**config.mk**
```make
export PLATFORM = ihp-sg13g2
export DESIGN_NAME = gaussian_loop_ctrl
export DESIGN_NICKNAME = d
export VERILOG_FILES = /design/src/rtl/gaussian_loop_ctrl.sv
export SDC_FILE = /design/constraint.sdc
export NUM_CORES = 1
export LEC_CHECK = 0
export ABC_AREA = 1
export BUFFER_PORTS_ARGS = -buffer_cell sg13g2_buf_2
export CAP_MARGIN = 5
export CORE_MARGIN = 20
export CORE_UTILIZATION = 30
export CTS_CLUSTER_DIAMETER = 100
export CTS_CLUSTER_SIZE = 7
export DETAILED_ROUTE_END_ITERATION = 8
export GPL_TIMING_DRIVEN = 0
export PLACE_DENSITY = 0.55
export SYNTH_ARGS = -nofsm -noshare
export SYNTH_HDL_FRONTEND = slang
export SYNTH_SLANG_ARGS = --single-unit
export TNS_END_PERCENT = 50
```
**constraint.sdc**
```tcl
create_clock -name clk -period 1.7 [get_ports clk]
set_input_delay 0.17 -clock clk [delete_from_list [all_inputs] [get_ports clk]]
set_output_delay 0.17 -clock clk [all_outputs]
set_load 0.02 [all_outputs]
```
**src/rtl/gaussian_loop_ctrl.sv**
```systemverilog
// gaussian_loop_ctrl: sequencing controller for the gaussian datapath.
// Walks BB_1 (outer i) -> BB_4 (middle j) -> BB_5 (pipelined inner k) ->
// BB_6 (j latch), feeds the datapath's next-value outputs back into its
// induction-variable inputs and produces the store strobe.
// Optional build macro GAUSS_CTRL_PERF_EN adds perf_cycles / perf_stores.
module gaussian_loop_ctrl #(
    parameter int PIPE_DEPTH = 2,   // BB_5 issue to store, 1..4
    parameter int K_W        = 32
) (
    input  logic           clk,
    input  logic           rst,
    input  logic           start,
    input  logic           stall,
    input  logic           n217_ctrlOut_BB_1,
    input  logic           n282_ctrlOut_BB_6,
    input  logic           n382_ctrlOut_BB_5,
    input  logic [3:0]     ngaussian_loopexitloopexit_8_reg_po_BB_1,
    input  logic [K_W-1:0] ngaussian_20_21_po_BB_4,
    input  logic [K_W-1:0] n386_po_BB_5,
    output logic           gaussian_loopexitloopexit_1_reg_enablePhi_BB_1,
    output logic           gaussian_lrph_indvar4_reg_enablePhi_BB_4,
    output logic           LOOP22_1_inductionVar_stage0_enablePhi_BB_5,
    output logic [3:0]     ngaussian_loopexitloopexit_1_reg_pi_BB_1,
    output logic [K_W-1:0] ngaussian_lrph_indvar4_reg_pi_BB_4,
    output logic [K_W-1:0] nLOOP22_1_inductionVar_stage0_pi_BB_5,
    output logic           pipe_en,
    output logic           store_en,
    output logic           busy,
    output logic           endCircuit_endCircuitPI
`ifdef GAUSS_CTRL_PERF_EN
    ,
    output logic [31:0]    perf_cycles,
    output logic [31:0]    perf_stores
`endif
);

    typedef enum logic [2:0] {
        S_IDLE, S_BB1, S_BB4, S_BB5, S_BB5_DRAIN, S_BB6, S_DONE
    } state_t;

    state_t                state, state_n;
    logic [PIPE_DEPTH-1:0] valid_sr, valid_sr_n;
    logic [2:0]            drain_cnt, drain_n;
    logic                  push;
    logic                  en1_n, en4_n, en5_n;
    logic [3:0]            pi1_n;
    logic [K_W-1:0]        pi4_n, pi5_n;

    // State register; a stall freezes everything.
    always_ff @(posedge clk or negedge rst) begin
        if (!rst)        state <= S_IDLE;
        else if (!stall) state <= state_n;
    end

    // Next state, loop-register updates and pipeline push.
    always_comb begin
        state_n = state;
        push    = 1'b0;
        drain_n = drain_cnt;
        en1_n   = gaussian_loopexitloopexit_1_reg_enablePhi_BB_1;
        en4_n   = gaussian_lrph_indvar4_reg_enablePhi_BB_4;
        en5_n   = LOOP22_1_inductionVar_stage0_enablePhi_BB_5;
        pi1_n   = ngaussian_loopexitloopexit_1_reg_pi_BB_1;
        pi4_n   = ngaussian_lrph_indvar4_reg_pi_BB_4;
        pi5_n   = nLOOP22_1_inductionVar_stage0_pi_BB_5;
        case (state)
            S_IDLE: if (start) begin
                state_n = S_BB1;
                en1_n   = 1'b1;
                en4_n   = 1'b1;
                en5_n   = 1'b1;
            end
            S_BB1: begin
                if (n217_ctrlOut_BB_1) state_n = S_DONE;
                else begin
                    state_n = S_BB4;
                    en4_n   = 1'b1;
                end
            end
            S_BB4: begin
                state_n = S_BB5;
                en5_n   = 1'b1;
            end
            S_BB5: begin
                push  = 1'b1;
                pi5_n = n386_po_BB_5;
                en5_n = 1'b0;
                if (n382_ctrlOut_BB_5) begin
                    state_n = S_BB5_DRAIN;
                    drain_n = 3'd0;
                end
            end
            S_BB5_DRAIN: begin
                // Wait until the last issue has reached its store slot.
                drain_n = drain_cnt + 3'd1;
                if (drain_cnt == 3'(PIPE_DEPTH - 1)) state_n = S_BB6;
            end
            S_BB6: begin
                if (n282_ctrlOut_BB_6) begin
                    pi1_n   = ngaussian_loopexitloopexit_8_reg_po_BB_1;
                    en1_n   = 1'b0;
                    en4_n   = 1'b1;
                    state_n = S_BB1;
                end else begin
                    pi4_n   = ngaussian_20_21_po_BB_4;
                    en4_n   = 1'b0;
                    state_n = S_BB4;
                end
            end
            S_DONE:  state_n = S_IDLE;
            default: state_n = S_IDLE;
        endcase
        valid_sr_n = (valid_sr << 1) | PIPE_DEPTH'(push);
    end

    // Loop registers, phi selects and the issue-valid shift register.
    always_ff @(posedge clk or negedge rst) begin
        if (!rst) begin
            valid_sr                                        <= '0;
            drain_cnt                                       <= '0;
            gaussian_loopexitloopexit_1_reg_enablePhi_BB_1  <= 1'b1;
            gaussian_lrph_indvar4_reg_enablePhi_BB_4        <= 1'b1;
            LOOP22_1_inductionVar_stage0_enablePhi_BB_5     <= 1'b1;
            ngaussian_loopexitloopexit_1_reg_pi_BB_1        <= '0;
            ngaussian_lrph_indvar4_reg_pi_BB_4              <= '0;
            nLOOP22_1_inductionVar_stage0_pi_BB_5           <= '0;
        end else if (!stall) begin
            valid_sr                                        <= valid_sr_n;
            drain_cnt                                       <= drain_n;
            gaussian_loopexitloopexit_1_reg_enablePhi_BB_1  <= en1_n;
            gaussian_lrph_indvar4_reg_enablePhi_BB_4        <= en4_n;
            LOOP22_1_inductionVar_stage0_enablePhi_BB_5     <= en5_n;
            ngaussian_loopexitloopexit_1_reg_pi_BB_1        <= pi1_n;
            ngaussian_lrph_indvar4_reg_pi_BB_4              <= pi4_n;
            nLOOP22_1_inductionVar_stage0_pi_BB_5           <= pi5_n;
        end
    end

    // Outputs; the completion pulse is gated so a stalled DONE still yields one pulse.
    always_comb begin
        pipe_en                 = ~stall;
        store_en                = valid_sr[PIPE_DEPTH-1] & ~stall;
        busy                    = (state != S_IDLE);
        endCircuit_endCircuitPI = (state == S_DONE) & ~stall;
    end

`ifdef GAUSS_CTRL_PERF_EN
    // Run counters; the completion cycle itself is not counted so the value
    // seen alongside endCircuit is already final.
    always_ff @(posedge clk or negedge rst) begin
        if (!rst) begin
            perf_cycles <= '0;
            perf_stores <= '0;
        end else if (state == S_IDLE && start && !stall) begin
            perf_cycles <= '0;
            perf_stores <= '0;
        end else begin
            if (busy && state != S_DONE) perf_cycles <= perf_cycles + 32'd1;
            if (store_en)                perf_stores <= perf_stores + 32'd1;
        end
    end
`endif

endmodule

```
**ihp-sg13g2_excerpts/config.mk**
```make
# Excerpt of ihp-sg13g2/config.mk
# The design's config.mk overrides what is set with ?=.
export DONT_USE_CELLS += \
sg13g2_lgcp_1 \
sg13g2_sighold \
sg13g2_slgcp_1 \
sg13g2_dfrbp_2
export IO_PLACER_V ?= Metal2
export IO_PLACER_H ?= Metal3
export MIN_ROUTING_LAYER    ?= Metal2
export MAX_ROUTING_LAYER    ?= Metal5
```
**ihp-sg13g2_excerpts/tech.lef**
```lef
# Excerpt of ihp-sg13g2/lef/sg13g2_tech.lef
LAYER Metal1
  TYPE ROUTING ;
  DIRECTION HORIZONTAL ;
  PITCH 0.42 ;
  WIDTH 0.16 ;
END Metal1
LAYER Metal2
  TYPE ROUTING ;
  DIRECTION VERTICAL ;
  PITCH 0.48 ;
  WIDTH 0.20 ;
END Metal2
LAYER Metal3
  TYPE ROUTING ;
  DIRECTION HORIZONTAL ;
  PITCH 0.42 ;
  WIDTH 0.20 ;
END Metal3
LAYER Metal4
  TYPE ROUTING ;
  DIRECTION VERTICAL ;
  PITCH 0.48 ;
  WIDTH 0.20 ;
END Metal4
LAYER Metal5
  TYPE ROUTING ;
  DIRECTION HORIZONTAL ;
  PITCH 0.42 ;
  WIDTH 0.20 ;
END Metal5
# Excerpt of ihp-sg13g2/lef/sg13g2_stdcell.lef
SITE CoreSite
  CLASS CORE ;
  SIZE 0.48 BY 3.78 ;
END CoreSite
```
**ihp-sg13g2_excerpts/setRC.tcl**
```tcl
# Excerpt of ihp-sg13g2/setRC.tcl
# Resistance in kohm and capacitance in pF, per um of wire. Final timing uses extracted values instead.
set_layer_rc -layer Metal2 -resistance 2.53519E-03 -capacitance 1.69121E-04
set_layer_rc -layer Metal3 -resistance 1.54329E-03 -capacitance 1.82832E-04
set_layer_rc -layer Metal4 -resistance 6.31424E-04 -capacitance 1.66454E-04
set_layer_rc -layer Metal5 -resistance 6.84051E-04 -capacitance 8.57431E-05
set_wire_rc -signal -resistance 2.07259E-03 -capacitance 1.73072E-04
set_wire_rc -clock -resistance 2.48603E-03 -capacitance 1.44812E-04
```
**ihp-sg13g2_excerpts/cells.lib**
```liberty
/* Excerpt of the cell library that the flow read, with its values unchanged. It holds, for a
   selection of cell families, the type with the most total area after synthesis of run 1. It also
   covers part of the worst setup path after layout of run 1. Delay tables are given for some arcs
   of that path, cut to the rows and columns near its slews and loads. Further tables are examples,
   with their first few index points only. Other cells, attributes and tables are omitted. */
/* ihp-sg13g2/lib/sg13g2_stdcell_typ_1p20V_25C.lib */
library (sg13g2_stdcell_typ_1p20V_25C) {
  delay_model : table_lookup;
  capacitive_load_unit (1,pf);
  leakage_power_unit : "1pW";
  time_unit : "1ns";
  voltage_unit : "1V";
  input_threshold_pct_fall : 50;
  input_threshold_pct_rise : 50;
  nom_temperature : 25;
  nom_voltage : 1.2;
  output_threshold_pct_fall : 50;
  output_threshold_pct_rise : 50;
  slew_lower_threshold_pct_fall : 20;
  slew_lower_threshold_pct_rise : 20;
  slew_upper_threshold_pct_fall : 80;
  slew_upper_threshold_pct_rise : 80;
  operating_conditions (sg13g2_stdcell_typ_1p20V_25C) {
    process : 1;
    temperature : 25;
    voltage : 1.2;
  }
  lu_table_template (TIMING_DELAY_7x7ds1) {
    variable_1 : input_net_transition;
    variable_2 : total_output_net_capacitance;
  }
  power_lut_template (passive_POWER_7x1ds1) {
    variable_1 : input_transition_time;
  }
  cell (sg13g2_buf_1) {
    area : 7.2576;
    pin (X) {
      direction : "output";
      function : "A";
      timing () {
        related_pin : "A";
        timing_sense : positive_unate;
        timing_type : combinational;
        cell_fall (TIMING_DELAY_7x7ds1) {
          index_1 ("0.0186, 0.0966");
          index_2 ("0.039, 0.0648, 0.108");
          values ( \
            "0.142774, 0.200168, 0.296146", \
            "0.177085, 0.234525, 0.330515" \
          );
        }
      }
    }
    pin (A) {
      direction : "input";
      capacitance : 0.00226339;
    }
  }
  cell (sg13g2_buf_8) {
    area : 23.5872;
    pin (X) {
      direction : "output";
      function : "A";
      timing () {
        related_pin : "A";
        timing_sense : positive_unate;
        timing_type : combinational;
        cell_fall (TIMING_DELAY_7x7ds1) {
          index_1 ("0.174, 0.3294, 0.6408");
          index_2 ("0.001, 0.1872");
          values ( \
            "0.124937, 0.193854", \
            "0.160674, 0.234479", \
            "0.209615, 0.292884" \
          );
        }
      }
    }
    pin (A) {
      direction : "input";
      capacitance : 0.00856578;
    }
  }
  cell (sg13g2_dfrbpq_1) {
    area : 48.9888;
    cell_leakage_power : 510.516;
    pin (Q) {
      direction : "output";
      function : "IQ";
      timing () {
        related_pin : "CLK";
        timing_sense : non_unate;
        timing_type : rising_edge;
        cell_rise (TIMING_DELAY_7x7ds1) {
          index_1 ("0.0186, 0.0966, 0.174");
          index_2 ("0.039, 0.0648");
          values ( \
            "0.264872, 0.336742", \
            "0.303134, 0.374646", \
            "0.328671, 0.400172" \
          );
        }
      }
    }
    pin (CLK) {
      direction : "input";
      capacitance : 0.00276968;
      internal_power () {
        rise_power (passive_POWER_7x1ds1) {
          index_1 ("0.0186, 0.0966");
          values ( \
            "0.0110468, 0.0106605" \
          );
        }
      }
    }
    pin (D) {
      direction : "input";
      capacitance : 0.00141962;
    }
    pin (RESET_B) {
      direction : "input";
      capacitance : 0.00508666;
    }
    ff (IQ,IQN) {
      clear : "RESET_B'";
      clocked_on : "CLK";
      next_state : "D";
    }
  }
  cell (sg13g2_inv_2) {
    area : 7.2576;
    pin (Y) {
      direction : "output";
      function : "!(A)";
      timing () {
        related_pin : "A";
        timing_sense : negative_unate;
        timing_type : combinational;
        cell_fall (TIMING_DELAY_7x7ds1) {
          index_1 ("0.0966, 0.174");
          index_2 ("0.001, 0.0468, 0.078");
          values ( \
            "0.0342181, 0.117249, 0.15504", \
            "0.0429622, 0.15119, 0.195612" \
          );
        }
      }
    }
    pin (A) {
      direction : "input";
      capacitance : 0.00567488;
    }
  }
  cell (sg13g2_mux2_1) {
    area : 18.144;
    cell_leakage_power : 246.339;
    pin (X) {
      direction : "output";
      function : "(!S*A0)+(S*A1)";
    }
    pin (A0) {
      direction : "input";
      capacitance : 0.00278055;
    }
    pin (A1) {
      direction : "input";
      capacitance : 0.00288461;
    }
    pin (S) {
      direction : "input";
      capacitance : 0.00505031;
    }
  }
  cell (sg13g2_nand2_1) {
    area : 7.2576;
    cell_leakage_power : 81.2456;
    pin (Y) {
      direction : "output";
      function : "!(A*B)";
    }
    pin (A) {
      direction : "input";
      capacitance : 0.00288593;
    }
    pin (B) {
      direction : "input";
      capacitance : 0.00297812;
    }
  }
  cell (sg13g2_nand2_2) {
    area : 10.8864;
    pin (Y) {
      direction : "output";
      function : "!(A*B)";
      timing () {
        related_pin : "A";
        timing_sense : negative_unate;
        timing_type : combinational;
        cell_fall (TIMING_DELAY_7x7ds1) {
          index_1 ("0.0186, 0.0966, 0.174");
          index_2 ("0.001, 0.0468");
          values ( \
            "0.027759, 0.128487", \
            "0.0486642, 0.169885", \
            "0.0604594, 0.205843" \
          );
        }
      }
    }
    pin (A) {
      direction : "input";
      capacitance : 0.00559162;
    }
    pin (B) {
      direction : "input";
      capacitance : 0.00571313;
    }
  }
  cell (sg13g2_nor2_2) {
    area : 10.8864;
    pin (Y) {
      direction : "output";
      function : "!(A+B)";
      timing () {
        related_pin : "B";
        timing_sense : negative_unate;
        timing_type : combinational;
        cell_rise (TIMING_DELAY_7x7ds1) {
          index_1 ("0.0186, 0.0966");
          index_2 ("0.001, 0.0234");
          values ( \
            "0.0310609, 0.0993172", \
            "0.0515849, 0.133242" \
          );
        }
      }
    }
    pin (A) {
      direction : "input";
      capacitance : 0.00580332;
    }
    pin (B) {
      direction : "input";
      capacitance : 0.00560432;
    }
  }
  cell (sg13g2_o21ai_1) {
    area : 9.072;
    cell_leakage_power : 126.64;
    pin (Y) {
      direction : "output";
      function : "!((A1+A2)*B1)";
      timing () {
        related_pin : "A2";
        timing_sense : negative_unate;
        timing_type : combinational;
        cell_rise (TIMING_DELAY_7x7ds1) {
          index_1 ("0.0966, 0.174");
          index_2 ("0.001, 0.0234");
          values ( \
            "0.0878974, 0.251992", \
            "0.108542, 0.286795" \
          );
        }
      }
    }
    pin (A1) {
      direction : "input";
      capacitance : 0.00337155;
    }
    pin (A2) {
      direction : "input";
      capacitance : 0.0033406;
    }
    pin (B1) {
      direction : "input";
      capacitance : 0.00320963;
    }
  }
}
```
== The excerpt's cells in the synthesized netlist of run 1 ==
Instances and area
  dfrbpq_1: number 79, total area 3870.1 µm²
  mux2_1: number 32, total area 580.6 µm²
  nand2_1: number 70, total area 508.0 µm²
  o21ai_1: number 43, total area 390.1 µm²
  buf_8: number 6, total area 141.5 µm²
  nand2_2: number 4, total area 43.5 µm²
  nor2_2: number 4, total area 43.5 µm²
  buf_1: number 1, total area 7.3 µm²
  inv_2: number 1, total area 7.3 µm²
  other types (12): number 82, total area 595.1 µm²
  all cells: number 322, total area 6187.1 µm²

== Cell delays on the worst setup path of the routed design of run 1 ==
Loads are pin plus wire capacitance. Wire resistance can move a delay away from a plain table lookup.
Launch
  path kind: register -> register
  clock arrival at the launching flip-flop: 0.2982 ns
Arcs
  dfrbpq_1: timing arc CLK->Q, edge in and out rise->rise, wire delay to the input 0.0000 ns, input transition 0.0286 ns, load 0.0396 pF, arc delay 0.2708 ns, output arrival 0.5689 ns
  inv_2: timing arc A->Y, edge in and out rise->fall, wire delay to the input 0.0007 ns, input transition 0.1654 ns, load 0.0188 pF, arc delay 0.0829 ns, output arrival 0.6526 ns
  nor2_2: timing arc B->Y, edge in and out fall->rise, wire delay to the input 0.0002 ns, input transition 0.0602 ns, load 0.0185 pF, arc delay 0.1008 ns, output arrival 0.7536 ns
  nand2_2: timing arc A->Y, edge in and out rise->fall, wire delay to the input 0.0001 ns, input transition 0.1026 ns, load 0.0065 pF, arc delay 0.0643 ns, output arrival 0.8181 ns
  nor2_2: timing arc B->Y, edge in and out fall->rise, wire delay to the input 0.0001 ns, input transition 0.0456 ns, load 0.0114 pF, arc delay 0.0718 ns, output arrival 0.8899 ns
  nand2_2: timing arc A->Y, edge in and out rise->fall, wire delay to the input 0.0002 ns, input transition 0.0661 ns, load 0.0070 pF, arc delay 0.0554 ns, output arrival 0.9455 ns
  buf_4: timing arc A->X, edge in and out fall->fall, wire delay to the input 0.0000 ns, input transition 0.0462 ns, load 0.0152 pF, arc delay 0.0855 ns, output arrival 1.0310 ns
  buf_1: timing arc A->X, edge in and out fall->fall, wire delay to the input 0.0001 ns, input transition 0.0269 ns, load 0.0624 pF, arc delay 0.1972 ns, output arrival 1.2283 ns
  buf_8: timing arc A->X, edge in and out fall->fall, wire delay to the input 0.0011 ns, input transition 0.1970 ns, load 0.0125 pF, arc delay 0.1345 ns, output arrival 1.3639 ns
  buf_1: timing arc A->X, edge in and out fall->fall, wire delay to the input 0.0000 ns, input transition 0.0280 ns, load 0.0429 pF, arc delay 0.1548 ns, output arrival 1.5188 ns
  o21ai_1: timing arc A2->Y, edge in and out fall->rise, wire delay to the input 0.0006 ns, input transition 0.1374 ns, load 0.0028 pF, arc delay 0.1123 ns, output arrival 1.6317 ns
End of the path
  arrival: 1.6318 ns
  required time: 1.8549 ns
  path slack: 0.2231 ns

==> results.md, run 1 <==
- Startpoint class of the critical path: register
- Metal3 usage: 9.67%
- Vertical die dimension: between 150 and 200 microns
- Area growth, synth to finish: 37.0%
- Total number of H-tree levels: 4
- Largest area contributor in the synthesized netlist: sg13g2_dfrbpq_1
- Worst-case headroom to the max-slew limit: between 80% and 90%
- Crit Reg-Reg Endpoint: ngaussian_lrph_indvar4_reg_pi_BB_4[30]
- First-pass GRT wire length: roughly 21000 microns
- Pin count of the biggest net entering global routing: 17
- Post-detailed-route count of antenna-violating nets: 0
- Max Cap Violations: 0
- Share of Yosys cell area claimed by the top area cell type: between 60% and 70%
- Setup tns final: 0 ps
- Critical Path End Type: register
- Largest cells by area after synthesis: sg13g2_dfrbpq_1, sg13g2_mux2_1, sg13g2_nand2_1
- Type of the most critical hold path: input pin to register
- Highest achievable clock rate: just under 0.7 GHz
- Root Buffer Master: sg13g2_buf_8
- Maximum clock insertion buffer count: 2
- GR Util All Layers: under 10%
- Chip Width: about 180 microns
- RSZ-0062 raised after global routing: no
- IO Pins: 150
- Number of antenna violations at the first check in global routing: 0
- Final WL: 14300 microns
- Initial Utilization: 30.9%
- Hold wc startpoint: ngaussian_20_21_po_BB_4[18]
- Num rows: 37
- Origin of the critical flop-to-flop path: state[0]
- Remaining global-route overflow: 0
- Routed via count: ~2700
- Flop and latch count out of synthesis: 79
- Cells on Worst Hold Path: 3
- # nets final: 590
- Final design instance area without fill: roughly 0.0085 sq mm
- Final period demand of the worst path: between 1000 and 1500 ps
- Metal4 track demand over resource in global routing: 0%
- Number of max-fanout violations in the final report: 1
- # port buffers: ~150
- Power per cell area: ~930 mW/mm^2
- Post-synth net total: a little under 400
- Global routing usage on Metal2: 13.9%
- WL/cell: 27.8 microns
- Filler cell count: approximately 1200
- Sink of the worst hold path: ngaussian_lrph_indvar4_reg_pi_BB_4[18]
- Share of the cycle needed by the critical path after routing: 86.9%
- N_diodes: 0
- Leak pwr: roughly 0.78 uW
- Endpoint arrival time on the critical path: 1630 ps
- Count of yosys warnings during synthesis: 1
- Max-slew violation count: 0
- Total chip power: around 8000 uW
- Initial detailed-routing violation count: 130
- DRC violations left: 0
- Worst-path fanout max: 8
- Most utilized layer in the global route result: Metal2
- Skew-Pair Late Insertion Delay: around 300 ps
- Synth Area per Inst: 19.2 sq um
- Required time of the critical path: between 1500 and 2000 ps
- Number of gates given a new drive strength after cts: 0
- Worst reg-to-reg path cell count: 10
- Worst-margin pin slew: between 200 and 300 ps
- Detailed-routing iteration count for the pre-antenna-repair pass: 4
- CTS tree: built
- Final setup violation count: 0
- Start-to-end type of the worst setup path: register to register
- Clock-pin slew on the worst setup and hold paths: roughly 30 ps
- Endpoints failing hold: 0
- Sinks on Clock Net: 79
- Final RePlAce weighted congestion: between 0.5 and 0.6
- TritonCTS Buffers: 17
- Core Area: ~0.02 sq mm
- Vias per std cell: approximately 5.2
- Hold buffers post-CTS: 0
- Number of instances in the synthesized netlist: ~320
- Netlist Area Pre-Place: about 0.0062 sq mm
- Violated checks: fanout limit
- Post-synthesis cell type count: 21
- Slack of the worst reg-to-reg path: around 220 ps
- Share of synthesized area occupied by flip-flops and latches: a little over three fifths
- Setup clock skew after layout: 11.9 ps
- Vias in the first global route: between 2000 and 3000
- HPWL reported at the end of detailed placement: 11500 microns
- Result of the run: complete, but fails checks
- Maximum VDD drop: 5.42 mV
- Tap Count: 0
- Share of layout cells above drive strength 1: 36.4%
- Die Outline Area: 0.0337 sq mm
- Placed instance area: between 0.007 and 0.008 sq mm
- Post CTS Setup Buffer Count: 0
-- through the flow --
stage	hold WS [ps]	cells	util [%]	setup slack [ps]
after CTS	35.9	514	42.4	186
after global routing	8.40	514	42.4	61.0
after global placement	276	471	37.7	271
final	49.8	514	42.4	223
after detailed placement	280	496	38.6	209
after floorplan	251	322	-	764
-- registers in the layout, summed over array words and instances (netlist names) --
register	cells
drain_cnt	3
valid_sr	2
state	3
ngaussian_loopexitloopexit_1_reg_pi_BB_1	4
LOOP22_1_inductionVar_stage0_enablePhi_BB_5	1
gaussian_lrph_indvar4_reg_enablePhi_BB_4	1
gaussian_loopexitloopexit_1_reg_enablePhi_BB_1	1
ngaussian_lrph_indvar4_reg_pi_BB_4	32
nLOOP22_1_inductionVar_stage0_pi_BB_5	32
-- how the worst max path moves through the flow --
stage	cells after the start	slack, ps	endpoint	start
5_1_grt	10	60	ngaussian_lrph_indvar4_reg_pi_BB_4[12]	state[0]
2_1_floorplan	9	760	ngaussian_lrph_indvar4_reg_pi_BB_4[10]	state[0]
6_report	10	220	ngaussian_lrph_indvar4_reg_pi_BB_4[30]	state[0]
3_3_place_gp	1	270	nLOOP22_1_inductionVar_stage0_pi_BB_5[15]	rst
4_1_cts	10	190	ngaussian_lrph_indvar4_reg_pi_BB_4[26]	state[0]
3_5_place_dp	10	210	ngaussian_lrph_indvar4_reg_pi_BB_4[23]	state[0]
-- critical path, stage by stage (launching register included) --
cell             delay, ps
sg13g2_dfrbpq_1        270
sg13g2_inv_2            80
sg13g2_nor2_2          100
sg13g2_nand2_2          60
sg13g2_nor2_2           70
sg13g2_nand2_2          60
sg13g2_buf_4            90
sg13g2_buf_1           200
sg13g2_buf_8           130
sg13g2_buf_1           150
sg13g2_o21ai_1         110
-- layer usage --
layer	routed length, microns	part of all wire [%]	vias to the layer above
Metal1	-	-	1472
Metal2	7430	52	1209
Metal3	6800	48	12
Metal4	50	0.35	0
Metal5	0	0	-
-- kinds of logic (layout without fill, tap and decap cells) --
| logic type | after synthesis | in the layout | share of synthesized area (%) |
|---|---|---|---|
| muxes | 32 | 32 | 9.38 |
| buffers and inverters | 62 | 254 | 8.06 |
| DFF | 79 | 79 | 62.6 |
| AOI/OAI and AO/OA | 47 | 47 | 6.89 |
| and+or+nand+nor | 102 | 102 | 13.1 |
-- where the power goes --
| group | total [uW] | switching (uW) | internal [uW] |
|---|---|---|---|
| clock network | 2010 | 602 | 1410 |
| registers | 3900 | 280 | 3620 |
| logic | 1940 | 1070 | 874 |
| total | 7850 | 1950 | 5900 |
-- synth_stat cells --
library cell     count
sg13g2_inv_2         1
sg13g2_buf_2         1
sg13g2_nand2_1      70
sg13g2_inv_1        48
sg13g2_buf_8         6
sg13g2_buf_1         1
sg13g2_nand3_1       4
sg13g2_nand4_1       1
sg13g2_a21oi_1       4
sg13g2_nand3b_1      2
sg13g2_nor2_2        4
sg13g2_nor2_1        8
sg13g2_nand2_2       4
sg13g2_nor3_1        5
sg13g2_mux2_1       32
sg13g2_nor2b_1       2
sg13g2_dfrbpq_1     79
sg13g2_and3_1        1
sg13g2_buf_4         5
sg13g2_nand2b_1      1
sg13g2_o21ai_1      43
-- placed cells by master (no fill, tap or decap) --
| master | count |
|---|---|
| sg13g2_buf_2 | 150 |
| sg13g2_nor2_2 | 4 |
| sg13g2_nand3_1 | 4 |
| sg13g2_nand2_1 | 70 |
| sg13g2_buf_4 | 5 |
| sg13g2_nor2b_1 | 2 |
| sg13g2_nor2_1 | 8 |
| sg13g2_mux2_1 | 32 |
| sg13g2_dfrbpq_1 | 79 |
| sg13g2_a21oi_1 | 4 |
| sg13g2_nand4_1 | 1 |
| sg13g2_nand3b_1 | 2 |
| sg13g2_buf_8 | 7 |
| sg13g2_o21ai_1 | 43 |
| sg13g2_inv_1 | 49 |
| sg13g2_buf_1 | 26 |
| sg13g2_buf_16 | 16 |
| sg13g2_nor3_1 | 5 |
| sg13g2_inv_2 | 1 |
| sg13g2_and3_1 | 1 |
| sg13g2_nand2_2 | 4 |
| sg13g2_nand2b_1 | 1 |
-- cell type report --
cell class | instances | area, sq um | share of cell area, %
Clock buffer | 17 | 749 | 8.84
Sequential cell | 79 | 3870 | 45.7
Buffer | 13 | 230 | 2.72
Multi-Input combinational cell | 181 | 1820 | 21.5
Inverter | 49 | 269 | 3.17
Clock inverter | 1 | 5.44 | 0.0642
Timing Repair Buffer | 174 | 1530 | 18.1
Power figures use the tool's default switching activity.
==> run 2: changes to the inputs <==
Settings changed: ABC_AREA 1 to default, GPL_ROUTABILITY_DRIVEN from default to 0.
==> run 2 against run 1 <==
  * The flow still finishes with violations (fanout limit)
  * Maximum frequency is 0.10% higher
  * Routed wire length is 7.0% lower
  * Setup slack better by 1.5 ps
  * Largest cell class unchanged
  * Global-route usage is 0.33 points lower
  * Non-clock buffer count stayed put
  * Largest power group unchanged
  * Utilization is 0.97 points higher
==> results.md, run 2 <==
- Hold buffers post-CTS: 0 (unchanged)
- GR Util All Layers: 5.44% (was 5.77%)
- Final period demand of the worst path: 1480 ps (about the same)
- Wire length on Metal2: 6690 microns (was 7430 microns)
- Vias in the first global route: 2587 (was 2952)
- Max-slew violation count: 0 (unchanged)
- Top flip-flop cell by instance count after synthesis: sg13g2_dfrbpq_1 (unchanged)
- Worst-margin pin slew: 262 ps (was 265 ps)
- Pin count of the biggest net entering global routing: 17 (unchanged)
- Routed via count: 2322 (was 2693)
- Most frequent cell after synthesis: sg13g2_dfrbpq_1 (unchanged)
- Crit. path cell count: 8 (was 10)
- Worst reg-to-reg path cell count: 8 (was 10)
- Vias per std cell: 5.50 (was 5.24)
- Detailed-routing iteration count for the pre-antenna-repair pass: 4 (unchanged)
- Worst path top cell family by delay: buffers and inverters (unchanged)
- Netlist Area Pre-Place: 0.00603 sq mm (was 0.00619 sq mm)
- Die Outline Area: 0.0330 sq mm (was 0.0337 sq mm)
- Remaining global-route overflow: 0 (unchanged)
- Setup tns final: 0 ps (unchanged)
- Count of yosys warnings during synthesis: 1 (unchanged)
- Clock share of power: 24.7% (was 25.6%)
- Portion of total power attributed to sequential cells: 48.7% (was 49.7%)
- Chip Width: 182 microns (was 184 microns)
- Worst-path fanout max: 8 (unchanged)
- Cell total after placement: 404 (was 496)
- Delay of the slowest critical-path stage: 230 ps (was 270 ps)
- Synth Area per Inst: 26.3 sq um (was 19.2 sq um)
- IO Pins: 150 (unchanged)
- # port buffers: 149 (unchanged)
- Crit Reg-Reg Endpoint: nLOOP22_1_inductionVar_stage0_pi_BB_5[20] (was ngaussian_lrph_indvar4_reg_pi_BB_4[30])
- Share of Yosys cell area claimed by the top area cell type: 64.2% (was 62.6%)
- # nets final: 498 (was 590)
- HPWL reported at the end of detailed placement: 10700 microns (was 11500 microns)
- Area growth, synth to finish: 38.1% (was 37.0%)
- Core Area: 0.0192 sq mm (was 0.0200 sq mm)
- Metal4 routed wirelength: 82 microns (was 50 microns)
- Comb pwr share: 26.7% (was 24.7%)
- Tap Count: 0 (unchanged)
- Slack of the worst reg-to-reg path: 220 ps (about the same)
- WL/cell: 31.5 microns (was 27.8 microns)
- Worst setup path endpoint: nLOOP22_1_inductionVar_stage0_pi_BB_5[20] (was ngaussian_lrph_indvar4_reg_pi_BB_4[30])
- Max Cap Violations: 0 (unchanged)
- TritonCTS Buffers: 17 (unchanged)
- Endpoint arrival time on the critical path: 1650 ps (was 1630 ps)
- Highest achievable clock rate: 0.678 GHz (was 0.677 GHz)
- Largest cells by area after synthesis: sg13g2_dfrbpq_1, sg13g2_mux2_1, sg13g2_buf_16 (was sg13g2_dfrbpq_1, sg13g2_mux2_1, sg13g2_nand2_1)
- Final WL: 13300 microns (was 14300 microns)
- Share of layout cells above drive strength 1: 42.4% (was 36.4%)
- Maximum VDD drop: 7.60 mV (was 5.42 mV)
- Share of synthesized area occupied by flip-flops and latches: 64.2% (was 62.6%)
- Initial detailed-routing violation count: 105 (was 130)
- Core Util, Final: 43.3% (was 42.4%)
- Worst Path Buf+Inv: 6 (was 5)
- Type of the most critical hold path: input pin to register (unchanged)
- Net Sw Frac: 23.9% (was 24.8%)
- Internal Power: 6190 uW (was 5900 uW)
- Cells on Worst Hold Path: 2 (was 3)
- First-pass GRT wire length: 19500 microns (was 21100 microns)
- Highest-count cells in the layout ignoring fill and taps: sg13g2_buf_2, sg13g2_dfrbpq_1, sg13g2_mux2_1 (was sg13g2_buf_2, sg13g2_dfrbpq_1, sg13g2_nand2_1)
- RSZ-0062 raised after global routing: no (unchanged)
- Final setup violation count: 0 (unchanged)
- Final design instance area without fill: 0.00832 sq mm (was 0.00848 sq mm)
- Post-synth net total: 304 (was 397)
- Sinks on Clock Net: 79 (unchanged)
- Worst-case headroom to the max-slew limit: 89.6% (was 89.4%)
- Placed instance area: 0.00757 sq mm (was 0.00772 sq mm)
- Startpoint class of the critical path: register (unchanged)
- Crit path cell chain: buf_8 -> buf_1 -> inv_1 -> nor3_1 -> buf_4 -> buf_8 -> buf_1 -> mux2_1 (was inv_2 -> nor2_2 -> nand2_2 -> nor2_2 -> nand2_2 -> buf_4 -> buf_1 -> buf_8 -> buf_1 -> o21ai_1)
- Number of antenna violations at the first check in global routing: 0 (unchanged)
- Power per cell area: 977 mW/mm^2 (was 926 mW/mm^2)
- Clock-pin slew on the worst setup and hold paths: 30 ps (about the same)
- Start-to-end type of the worst setup path: register to register (unchanged)
- Post-detailed-route count of antenna-violating nets: 0 (unchanged)
- Largest area contributor in the synthesized netlist: sg13g2_dfrbpq_1 (unchanged)
- Most common cell after layout, fill and taps aside: sg13g2_buf_2 (unchanged)
- Post-synthesis cell type count: 25 (was 21)
- Biggest registers after layout: nLOOP22_1_inductionVar_stage0_pi_BB_5: 32 flops, ngaussian_lrph_indvar4_reg_pi_BB_4: 32 flops, ngaussian_loopexitloopexit_1_reg_pi_BB_1: 4 flops (unchanged)
- Endpoints failing hold: 0 (unchanged)
- Number of max-fanout violations in the final report: 1 (unchanged)
- Top cell types by occurrence after synthesis: sg13g2_dfrbpq_1, sg13g2_mux2_1, sg13g2_nand2_1 (was sg13g2_dfrbpq_1, sg13g2_nand2_1, sg13g2_inv_1)
- Critical Path End Type: register (unchanged)
- Vertical die dimension: 182 microns (was 184 microns)
- Layout Cells excl Fill: 422 (was 514)
- Number of instances in the synthesized netlist: 229 (was 322)
- Maximum clock insertion buffer count: 2 (unchanged)
- CTS tree: built (unchanged)
- Post CTS Setup Buffer Count: 0 (unchanged)
- DRC violations left: 0 (unchanged)
- Length of routed Metal3 wiring: 6500 microns (was 6800 microns)
- Result of the run: complete, but fails checks (unchanged)
- Launch point of the critical path: state[1] (was state[0])
- Leak pwr: 0.749 uW (was 0.777 uW)
- Flop and latch count out of synthesis: 79 (unchanged)
- Slowest CP cell: sg13g2_buf_1 (was sg13g2_dfrbpq_1)
- Setup clock skew after layout: 11.7 ps (was 11.9 ps)
- Required time of the critical path: 1870 ps (was 1850 ps)
- Initial Utilization: 31.4% (was 30.9%)
- Skew-Pair Late Insertion Delay: 290 ps (was 300 ps)
- Violated checks: fanout limit (unchanged)
- Number of gates given a new drive strength after cts: 0 (unchanged)
- Share of the cycle needed by the critical path after routing: 86.8% (was 86.9%)
- Switching pwr: 1940 uW (was 1950 uW)
- Num rows: 36 (was 37)
- Origin of the critical flop-to-flop path: state[1] (was state[0])
- Root Buffer Master: sg13g2_buf_8 (unchanged)
- N_diodes: 0 (unchanged)
- Total number of H-tree levels: 4 (unchanged)
==> run 2: final cells by class <==
class                   count  area [sq um]
fillers                  1141         10900
clock buffers              17           749
plain buffers              12           292
inverters                   9          50.8
multi-input cells         129          1810
clock inverters             1          5.44
repair buffers            175          1540
flip-flops and latches     79          3870
==> run 2: routing by layer <==
| metal | up-vias | part of all wire [%] | global-route usage [%] |
|---|---|---|---|
| Metal5 | - | 0 | 0 |
| Metal4 | 0 | 0.62 | 0 |
| Metal3 | 19 | 49 | 9.47 |
| Metal2 | 1053 | 50 | 12.6 |
| Metal1 | 1250 | - | - |
==> run 2: cells by family (layout without fill, tap and decap cells) <==
| group | count (synthesis) | count (layout) | synth area share (%) |
|---|---|---|---|
| flip-flops | 79 | 79 | 64.2 |
| AO/OA/AOI/OAI | 18 | 18 | 3.04 |
| buffers and inverters | 21 | 214 | 5.69 |
| multiplexers | 70 | 70 | 21.1 |
| AND/OR/NAND/NOR | 41 | 41 | 5.96 |
==> run 2: how the worst min path moves through the flow <==
| stage | end | from | slack, ps |
|---|---|---|---|
| 4_1_cts | ngaussian_lrph_indvar4_reg_pi_BB_4[22] | ngaussian_20_21_po_BB_4[22] | 40 |
| 3_3_place_gp | LOOP22_1_inductionVar_stage0_enablePhi_BB_5 | LOOP22_1_inductionVar_stage0_enablePhi_BB_5 | 290 |
| 2_1_floorplan | LOOP22_1_inductionVar_stage0_enablePhi_BB_5 | rst | 270 |
| 6_report | nLOOP22_1_inductionVar_stage0_pi_BB_5[29] | n386_po_BB_5[29] | 60 |
| 5_1_grt | ngaussian_loopexitloopexit_1_reg_pi_BB_1[1] | ngaussian_loopexitloopexit_8_reg_po_BB_1[1] | 30 |
| 3_5_place_dp | gaussian_lrph_indvar4_reg_enablePhi_BB_4 | gaussian_lrph_indvar4_reg_enablePhi_BB_4 | 300 |
==> run 2: worst reg2reg max path: cells and delay by family (launching register included) <==
| kind | cells | stage delay, ps |
|---|---|---|
| DFF | 1 | 190 |
| buffers and inverters | 6 | 810 |
| and+or+nand+nor | 1 | 130 |
| muxes | 1 | 220 |
==> run 2: through the flow <==
stage	total power, uW	setup WS [ps]	hold WS (ps)
3_3_place_gp	6140	274	295
4_1_cts	8230	196	43.4
2_1_floorplan	5240	773	267
5_1_grt	8490	103	27.4
3_5_place_dp	6190	207	305
6_report	8130	225	64.3
==> run 2: power groups by stage <==
stage | logic, uW | registers [uW] | clock network (uW)
final | 2170 | 3960 | 2010
after global routing | 2340 | 4030 | 2120
after CTS | 2210 | 3970 | 2050
after detailed placement | 2210 | 3970 | 0
after global placement | 2170 | 3970 | 0
after floorplan | 875 | 4360 | 0
